`src/rtl/regfile_pkg.sv`:
```
// regfile_pkg
//   Shared definitions for the scoreboarded register file:
//   - DATA_W_DEF / NUM_REGS_DEF : default register width and count
//   - PENDING_W                 : width of the outstanding long-latency op counter
//   - addr_w()                  : register address width for a given register count
//   - port_lo() / port_hi()     : bit bounds of one port inside a packed multi-port bus
package regfile_pkg;

  localparam int DATA_W_DEF   = 32;
  localparam int NUM_REGS_DEF = 32;
  localparam int PENDING_W    = 3;

  function automatic int addr_w(input int num_regs);
    return $clog2(num_regs);
  endfunction

  function automatic int port_lo(input int port, input int width);
    return port * width;
  endfunction

  function automatic int port_hi(input int port, input int width);
    return (port + 1) * width - 1;
  endfunction

endpackage

```
`src/rtl/regfile_bank.sv`:
```
// regfile_bank
//   Storage array for the register file. Two write ports share the array;
//   when both target the same register in one cycle the primary port's data
//   is stored. Register 0 has no storage and always reads as zero.
// Ports:
//   clock, reset      rising-edge clock, synchronous active-high clear of all registers
//   we/waddr/wdata    primary (pipeline writeback) write port
//   md_we/md_addr/md_data  multdiv writeback write port
//   regs              every register flattened, register i at [i*DATA_W +: DATA_W]
module regfile_bank
  import regfile_pkg::*;
#(
  parameter int  DATA_W   = DATA_W_DEF,
  parameter int  NUM_REGS = NUM_REGS_DEF,
  localparam int ADDR_W   = addr_w(NUM_REGS)
) (
  input  logic                       clock,
  input  logic                       reset,
  input  logic                       we,
  input  logic [ADDR_W-1:0]          waddr,
  input  logic [DATA_W-1:0]          wdata,
  input  logic                       md_we,
  input  logic [ADDR_W-1:0]          md_addr,
  input  logic [DATA_W-1:0]          md_data,
  output logic [NUM_REGS*DATA_W-1:0] regs
);

  logic [DATA_W-1:0] mem [1:NUM_REGS-1];

  always_ff @(posedge clock) begin
    if (reset) begin
      for (int i = 1; i < NUM_REGS; i++) begin
        mem[i] <= '0;
      end
    end else begin
      if (md_we && (md_addr != '0)) begin
        mem[md_addr] <= md_data;
      end
      // Issued after the md write so the primary port wins a same-register collision.
      if (we && (waddr != '0)) begin
        mem[waddr] <= wdata;
      end
    end
  end

  always_comb begin
    regs = '0;
    for (int i = 1; i < NUM_REGS; i++) begin
      regs[port_lo(i, DATA_W) +: DATA_W] = mem[i];
    end
  end

endmodule

```
`src/rtl/regfile_scoreboard.sv`:
```
// regfile_scoreboard
//   N-entry register file with RD_PORTS combinational read ports, a primary
//   and a multdiv write port, and a per-register busy scoreboard for
//   long-latency operations. Register 0 reads zero and is never busy.
//   Optional feature macro: REGFILE_BYPASS_EN -- same-cycle write-to-read
//   forwarding of data and of busy clears.
// Ports:
//   clock, ctrl_reset                     clock and synchronous active-high reset
//   ctrl_writeEnable/writeReg, data_writeReg      primary write port
//   ctrl_mdWriteEnable/mdWriteReg, data_mdWriteReg multdiv write port (clears busy)
//   ctrl_issueEnable, ctrl_issueReg       long-latency op issue (sets busy)
//   ctrl_readReg / data_readReg           packed read addresses / read data
//   busy_readReg, stall                   per-port busy flags and their OR
//   issue_ready, issue_err                issue acceptance and sticky drop flag
module regfile_scoreboard
  import regfile_pkg::*;
#(
  parameter int  DATA_W      = DATA_W_DEF,
  parameter int  NUM_REGS    = NUM_REGS_DEF,
  parameter int  RD_PORTS    = 2,
  parameter int  MAX_PENDING = 2,
  localparam int ADDR_W      = addr_w(NUM_REGS)
) (
  input  logic                       clock,
  input  logic                       ctrl_reset,
  input  logic                       ctrl_writeEnable,
  input  logic [ADDR_W-1:0]          ctrl_writeReg,
  input  logic [DATA_W-1:0]          data_writeReg,
  input  logic                       ctrl_mdWriteEnable,
  input  logic [ADDR_W-1:0]          ctrl_mdWriteReg,
  input  logic [DATA_W-1:0]          data_mdWriteReg,
  input  logic                       ctrl_issueEnable,
  input  logic [ADDR_W-1:0]          ctrl_issueReg,
  input  logic [RD_PORTS*ADDR_W-1:0] ctrl_readReg,
  output logic [RD_PORTS*DATA_W-1:0] data_readReg,
  output logic [RD_PORTS-1:0]        busy_readReg,
  output logic                       stall,
  output logic                       issue_ready,
  output logic                       issue_err
);

  logic [NUM_REGS*DATA_W-1:0] regs;
  logic [NUM_REGS-1:0]        busy;
  logic [PENDING_W-1:0]       pending;
  logic                       md_clr;
  logic                       md_frees_issue;
  logic                       issue_set;

  regfile_bank #(
    .DATA_W   (DATA_W),
    .NUM_REGS (NUM_REGS)
  ) u_bank (
    .clock   (clock),
    .reset   (ctrl_reset),
    .we      (ctrl_writeEnable),
    .waddr   (ctrl_writeReg),
    .wdata   (data_writeReg),
    .md_we   (ctrl_mdWriteEnable),
    .md_addr (ctrl_mdWriteReg),
    .md_data (data_mdWriteReg),
    .regs    (regs)
  );

  // Scoreboard control. busy[0] is never set, so md writes to r0 never clear
  // anything and issues to r0 never occupy a slot.
  always_comb begin
    md_clr         = ctrl_mdWriteEnable && busy[ctrl_mdWriteReg];
    // A register being retired this cycle may be re-issued in the same cycle:
    // the retire and the new issue cancel in the counter and the bit stays set.
    md_frees_issue = md_clr && (ctrl_mdWriteReg == ctrl_issueReg);
    // The count compared is the pre-edge value, even when an md write retires
    // a different register in the same cycle.
    issue_ready    = (int'(pending) < MAX_PENDING) &&
                     (!busy[ctrl_issueReg] || md_frees_issue);
    issue_set      = ctrl_issueEnable && issue_ready && (ctrl_issueReg != '0);
  end

  always_ff @(posedge clock) begin
    if (ctrl_reset) begin
      busy      <= '0;
      pending   <= '0;
      issue_err <= 1'b0;
    end else begin
      if (md_clr) begin
        busy[ctrl_mdWriteReg] <= 1'b0;
      end
      // Placed after the clear so a same-register retire/re-issue leaves the bit set.
      if (issue_set) begin
        busy[ctrl_issueReg] <= 1'b1;
      end
      case ({issue_set, md_clr})
        2'b10:   pending <= pending + 3'd1;
        2'b01:   pending <= pending - 3'd1;
        default: pending <= pending;
      endcase
      if (ctrl_issueEnable && !issue_ready) begin
        issue_err <= 1'b1;
      end
    end
  end

  // Read ports
  for (genvar p = 0; p < RD_PORTS; p++) begin : g_rd
    logic [ADDR_W-1:0] ra;
    logic [DATA_W-1:0] rd;
    logic              bs;

    always_comb begin
      ra = ctrl_readReg[port_lo(p, ADDR_W) +: ADDR_W];
      rd = regs[int'(ra) * DATA_W +: DATA_W];
      bs = busy[ra];
`ifdef REGFILE_BYPASS_EN
      if (ra != '0) begin
        if (ctrl_writeEnable && (ctrl_writeReg == ra)) begin
          rd = data_writeReg;
        end else if (ctrl_mdWriteEnable && (ctrl_mdWriteReg == ra)) begin
          rd = data_mdWriteReg;
        end
        if (ctrl_mdWriteEnable && (ctrl_mdWriteReg == ra)) begin
          bs = 1'b0;
        end
      end
`endif
    end

    assign data_readReg[port_lo(p, DATA_W) +: DATA_W] = rd;
    assign busy_readReg[p]                            = bs;
  end

  assign stall = |busy_readReg;

endmodule
```
`config.mk`:
```
export PLATFORM = ihp-sg13g2
export DESIGN_NAME = regfile_scoreboard
export DESIGN_NICKNAME = d
export VERILOG_FILES = /design/src/rtl/regfile_pkg.sv /design/src/rtl/regfile_bank.sv /design/src/rtl/regfile_scoreboard.sv
export SDC_FILE = /design/constraint.sdc
export NUM_CORES = 2
export LEC_CHECK = 0
export BUFFER_PORTS_ARGS = -buffer_cell sg13g2_buf_2
export CAP_MARGIN = 10
export CORE_MARGIN = 20
export CORE_UTILIZATION = 58
export CTS_CLUSTER_DIAMETER = 100
export DETAILED_ROUTE_END_ITERATION = 6
export GPL_TIMING_DRIVEN = 0
export PLACE_DENSITY_LB_ADDON = 0.15
export SLEW_MARGIN = 5
export SYNTH_ARGS = -nofsm -noshare
export SYNTH_HDL_FRONTEND = slang
export SYNTH_SLANG_ARGS = --single-unit
```
`constraint.sdc`:
```
create_clock -name clock -period 1.75 [get_ports clock]
set_clock_uncertainty 0.15 [all_clocks]
set_input_delay 0.0875 -clock clock [delete_from_list [all_inputs] [get_ports clock]]
set_output_delay 0.0875 -clock clock [all_outputs]
set_load 0.02 [all_outputs]
```
# --- Word-level counts from Yosys, hierarchy flattened ---
# Memories as Yosys holds them, arrays and structs flattened.
# Index checks and enable logic that the tools add are counted.
# Widths: inputs -> output; s select.
word_totals:
  ff_bits: 36
  latchBits: 0
  mem_bits_rw: 992
  mem_bits_ro: 0
  inputBits: 94
  out_inout_bits: 69
  elab_cells: 71
  n_memories: 1
mem_list:
  columns: ["memory", "depth", "word_bits", "read_ports", "rd_ports_with_merged_regs", "write_ports", "line_no", "rtl"]
  rows:
  - ["u_bank.mem", 31, 32, 31, 0, 31, "regfile_bank.sv:28", "logic [DATA_W-1:0] mem [1:NUM_REGS-1];"]
classes:
  addsub: 2
  multipliers: 0
  div: 0
  magnitude_cmp: 7
  eq_ne: 3
  n_shift: 2
  muxes: 30
  bitwise_logic: 3
  n_reduce_logical: 20
ops:
  columns: ["cell", "count"]
  rows:
  - ["$shiftx 1024x11->32", 2]
  - ["$mux 32", 5]
  - ["$reduce_or 32->1", 2]
  - ["$and 32x32->32", 1]
  - ["$not 32->32", 1]
  - ["$or 32x32->32", 1]
  - ["$lt 5x6->1 const B", 4]
  - ["$bmux 1 s5", 4]
  - ["$mux 1", 16]
  - ["$reduce_bool 5->1", 3]
  - ["$demux 1 s5", 2]
  - ["$ge 5x1->1 const B", 2]
  - ["$logic_and 1x1->1", 10]
  - ["$mux 5", 2]
  - ["$pmux 3 s2", 1]
  - ["$eq 5x5->1", 1]
  - ["$add 3x1->3 const B", 1]
  - ["$lt 3x2->1 const B", 1]
  - ["$sub 3x1->3 const B", 1]
  - ["$eq 2x1->1 const B", 1]
  - ["$eq 2x2->1 const B", 1]
  - ["$logic_not 1->1", 2]
  - ["$reduce_bool 2->1", 1]
  - ["$reduce_or 2->1", 1]
  - ["$logic_or 1x1->1", 1]

# --- Depth between registers and ports, before layout ---
depth:
  word_depth: 10
  ltp_mapped: 13
  depth_no_buf: 8

# --- By module ---
# From an unflattened synthesis, not the netlist that was laid out.
hier_totals:
  cells_unflattened: 6601
  hier_area_um2: 138736.7
modules_own_cells:
  columns: ["mod", "n_inst", "cells_each", "area_per_inst_um2"]
  rows:
  - ["regfile_bank", 1, 5263, 105716.7]
  - ["regfile_scoreboard", 1, 1338, 33020.0]

# --- Worst setup path before layout ---
# Ideal clock, no wire load.
synth_path:
  path_type: "input to register"
  startpoint: "input port ctrl_issueReg[1]"
  endpoint: "register busy[15]"
  arrival_ns: 1.274
  required_time_ns: 1.473
  slack_ns: 0.199
  stages: 12
  path_cell_list: "buf_4 -> buf_8 -> mux2_1 -> nand3_1 -> nand4_1 -> mux2_1 -> nor4_2 -> o21ai_1 -> buf_4 -> or3_1 -> buf_4 -> o21ai_1"
synth_between:
  elab_chain_cells: 8
  word_cells_on_any_way: 17
  cone_classes: "order compare: 2; eq/ne: 1; mux: 5; bitwise: 1; reduce/logical: 8"
synth_rtl:
  columns: ["element", "line_no", "rtl"]
  rows:
  - ["start, declared", "regfile_scoreboard.sv:33", "input logic [ADDR_W-1:0] ctrl_issueReg,"]
  - ["branches (longest 7 deep; another with $lt 5x6->1)", null, null]
  - ["$mux 32 *", "regfile_scoreboard.sv:88", "if (issue_set) begin"]
  - ["end signal, assigned", "regfile_scoreboard.sv:80", "busy <= '0;"]
  - ["end signal, assigned by index", "regfile_scoreboard.sv:85", "busy[ctrl_mdWriteReg] <= 1'b0;"]
  - ["end signal, assigned by index", "regfile_scoreboard.sv:89", "busy[ctrl_issueReg] <= 1'b1;"]
  - ["end, declared", "regfile_scoreboard.sv:43", "logic [NUM_REGS-1:0] busy;"]
# Mark *: on every way between the ends. The select of a mux whose other input is x is not followed.
# A chain may end at the register's enable or synchronous reset.

# --- Worst setup path after layout ---
layout_path:
  startpoint: "input port ctrl_readReg[6]"
  endpoint: "output port data_readReg[39]"
layout_between:
  elab_chain_cells: 1
layout_rtl:
  columns: ["element", "line_no", "rtl"]
  rows:
  - ["start, declared", "regfile_scoreboard.sv:34", "input logic [RD_PORTS*ADDR_W-1:0] ctrl_readReg,"]
  - ["$shiftx 1024x11->32", "regfile_scoreboard.sv:110", "rd = regs[int'(ra) * DATA_W +: DATA_W];"]
  - ["end, declared", "regfile_scoreboard.sv:35", "output logic [RD_PORTS*DATA_W-1:0] data_readReg,"]
# No other way between the ends.

==> parameters.txt <==
Parameter                              Value

Status
  Run status    complete, but fails checks
  Violations in the final reports    max-fanout violations, negative setup slack

Floorplan
  Total number of placement rows    124
  Horizontal die dimension    512 microns
  Tap cell count    0
  Placeable core region    221000 sq um
  Die Y    512 microns
  Total I/O pin count    163
  DIE AREA    262000 sq um
  Initial core utilization    58.5%

Placement
  Post-DP HPWL    512000 microns
  IO buf count    73
  Minimum setup slack after placement    -2.73 ns
  Routability congestion estimate    0.705

Critical path
  Cell-by-cell trace of the critical path    buf_8 -> buf_16 -> buf_1 -> buf_1 -> nand2_1 -> o21ai_1 -> a22oi_1 -> nor2_1 -> a21oi_2 -> o21ai_1 -> nor2_2 -> a21oi_2 -> buf_8
  Delay contributed by the slowest stage of the critical path    0.44 ns
  Worst Setup Path Type    input port to output pin
  Reg-to-reg critical path startpoint    busy[7]
  Largest fanout on the critical path    8
  CP arrival    2.00 ns
  Required @ worst endpoint    1.51 ns
  Buffering stage count on the worst path with inverters included    5
  Top delay family on crit path    compound AO/OA/AOI/OAI gates
  Internal reg-to-reg setup slack    -0.09 ns
  Startpoint Class    input port
  Worst reg2reg endpoint    busy[13]
  Worst-path cell with the longest stage delay    sg13g2_o21ai_1
  Element type at the critical path end    output pin
  Worst R2R Path Depth    12

Yosys
  Total standard cell area after synthesis    129000 sq um
  Post-synthesis average cell area    14.3 sq um
  Sequential area share after synthesis    38.9%
  Post-synthesis instance total    9052
  Number of unique standard cell types used by synthesis    35
  FF+latch count, synth    1028
  Warnings, synthesis    1

Drt
  Routed WL    630000 microns
  DRC violations left    0
  Via count    91400
  Post-DR wirelength/cell    54.1 microns
  Routed via count divided by cell count    7.84
  Number of iterations in the first detailed-routing pass    7
  DRC marker count from the first detailed-route iteration    15500
  Remaining number of nets flagged by the antenna check after routing    0

Timing
  Setup-failing EPs final    542
  Count of final max-slew check failures    0
  Final period utilization    128%
  Actual slew at the worst max-slew pin    0.613 ns
  Total negative slack for setup checks    -35.00 ns
  Final hold violation count    0
  Setup repair after global routing missed its margin    yes
  Period minus WS final    2.24 ns
  Relative slew margins    75.6%
  Setup slack of the critical path after layout    -0.485 ns
  Max-fanout violation count    3
  Maximum clock frequency    447 MHz

Power and ir drop
  Total power density per cell area    382 nW/um^2
  Leakage component of the power    4660 nW
  Worst voltage drop across the vdd grid    15.9 mV

Clocking
  Clock net sink count    1028
  Number of H-tree levels    5
  Clock tree from TritonCTS    built
  Clock latency reported for the late side of the worst-skew pair    0.42 ns
  Clock slew at reported path FFs    0.03 ns
  Worst-case clock buffer depth    4
  Clock tree root driver cell    sg13g2_buf_16
  Number of CTS-inserted buffers    179

Hold path
  Number of stages on the worst hold path    7
  Type of the worst min-delay path    input port to register
  Critical hold path startpoint    ctrl_issueReg[4]
  Endpoint of the worst hold path    busy[16]

Finish
  Commonest non-fill, non-tap cell in the layout    sg13g2_nand2_1
  Area growth syn-to-layout    30.3%
  Sequential cell area    50500 sq um
  Area of the multi-input gates    64700 sq um
  Final net count    11700
  Commonest cells after routing, fill and taps aside    sg13g2_nand2_1, sg13g2_o21ai_1, sg13g2_buf_1
  Number of filler cells placed in the layout    9194
  Layout cell share with drive strength beyond 1    16.1%

Flow run
  Max-cap viol count    0

GRT
  Largest net degree at the start of global routing    17
  First-pass GRT wire length    808000 microns
  Total Routing Usage GR    29.4%
  Total congestion overflow after global routing    0
  Number of global-route vias before repair    78300
  Number of antenna violations at the first check in global routing    4
-- registers in the layout (all words and copies together), names as in the netlist --
| signal | cells |
|---|---|
| busy | 32 |
| u_bank.mem | 992 |
| pending | 3 |
| issue_err | 1 |
-- worst min-delay path: cells and delay by family --
| family | cells | cell delay (ns) |
|---|---|---|
| buffers and inverters | 4 | 0.35 |
| and+or+nand+nor | 2 | 0.13 |
| AOI/OAI and AO/OA | 1 | 0.07 |
-- stage by stage --
step / cells / util, % / hold slack, ns / instance area (sq um) / power (W)
floorplan: 10100 / - / 0.0571 / 137000 / 0.0359
global placement: 10200 / 62.1 / 0.125 / 137000 / 0.0383
detailed placement: 11100 / 65.3 / 0.128 / 144000 / 0.0391
CTS: 11600 / 75.1 / 0.00379 / 166000 / 0.0631
global route: 11700 / 76.2 / 0.0172 / 168000 / 0.0646
finish: 11700 / 76.2 / 0.113 / 168000 / 0.0644
-- power by group --
group          switching (W)  internal [W]
Combinational        0.00527       0.00322
Clock                0.00836        0.0151
Sequential          0.000164        0.0323
-- worst max-delay path by stage --
| stage | start | endpoint | slack (ns) | cells past startpoint |
|---|---|---|---|---|
| after floorplan | ctrl_issueReg[1] | busy[15] | 0.20 | 12 |
| after global placement | ctrl_readReg[7] | data_readReg[63] | -1.26 | 10 |
| after detailed placement | ctrl_readReg[5] | data_readReg[60] | -2.73 | 13 |
| after CTS | u_bank.mem[1][2] | data_readReg[34] | -0.36 | 9 |
| after global routing | u_bank.mem[1][2] | data_readReg[34] | -0.51 | 9 |
| final | ctrl_readReg[6] | data_readReg[39] | -0.49 | 13 |
-- kinds of logic after synthesis --
| logic type | synth area share, % |
|---|---|
| other cells | 0.00561 |
| buf+inv | 11.9 |
| mux | 11.9 |
| flops | 38.9 |
| xor+xnor | 0.0786 |
| simple gates | 17.3 |
| compound gates | 19.9 |
-- synth_stat cells (all sizes together) --
cell       n  area [sq um]
and3       2          25.4
xnor2      4          58.1
or2        3          27.2
mux2      93          1690
nand4     10           109
or3        1          12.7
a21oi   1118         10200
nor2b     74           671
nand2b    36           327
a221oi   135          1960
mux4     358         13600
a21o       3          38.1
nand2   1377          9990
or4        2          29.0
a22oi    199          2160
nor4       1          21.8
xor2       3          43.5
buf     1161         10400
inv      913          4970
nor2     227          1650
o21ai   1264         11500
nand3b    11           140
nor3     952          8640
dfrbpq  1028         50400
nand3     33           299
and4       1          14.5
and2      42           381
tiehi      1          7.26
-- per-layer routing --
metal / wire (microns) / vias to the layer above / GRT usage, %
Metal1: - / 36400 / -
Metal5: 37700 / - / 4.35
Metal3: 236000 / 11900 / 41.8
Metal2: 200000 / 40600 / 56.2
Metal4: 157000 / 2534 / 18.0
-- what timing repair did --
item,in CTS,in global routing
resized for setup,1576,339
hold endpoints to repair,424,25
setup buffers,208,87
hold buffers,91,8
gates cloned,0,0
pin swaps,310,267
endpoints found under the setup margin,1025,832
-- final cells by class --
type                       instances  area share [%]
antenna                            4          0.0129
buffer                          1128            8.38
clock buffer                     181            4.87
clock inverter                     6          0.0259
inverter                         913            3.06
multi-input combinational       5949            38.4
sequential                      1028            30.0
tie                             1028            4.43
timing repair buffer            1420            10.8
No activity file was read; power rests on OpenSTA's default activity.
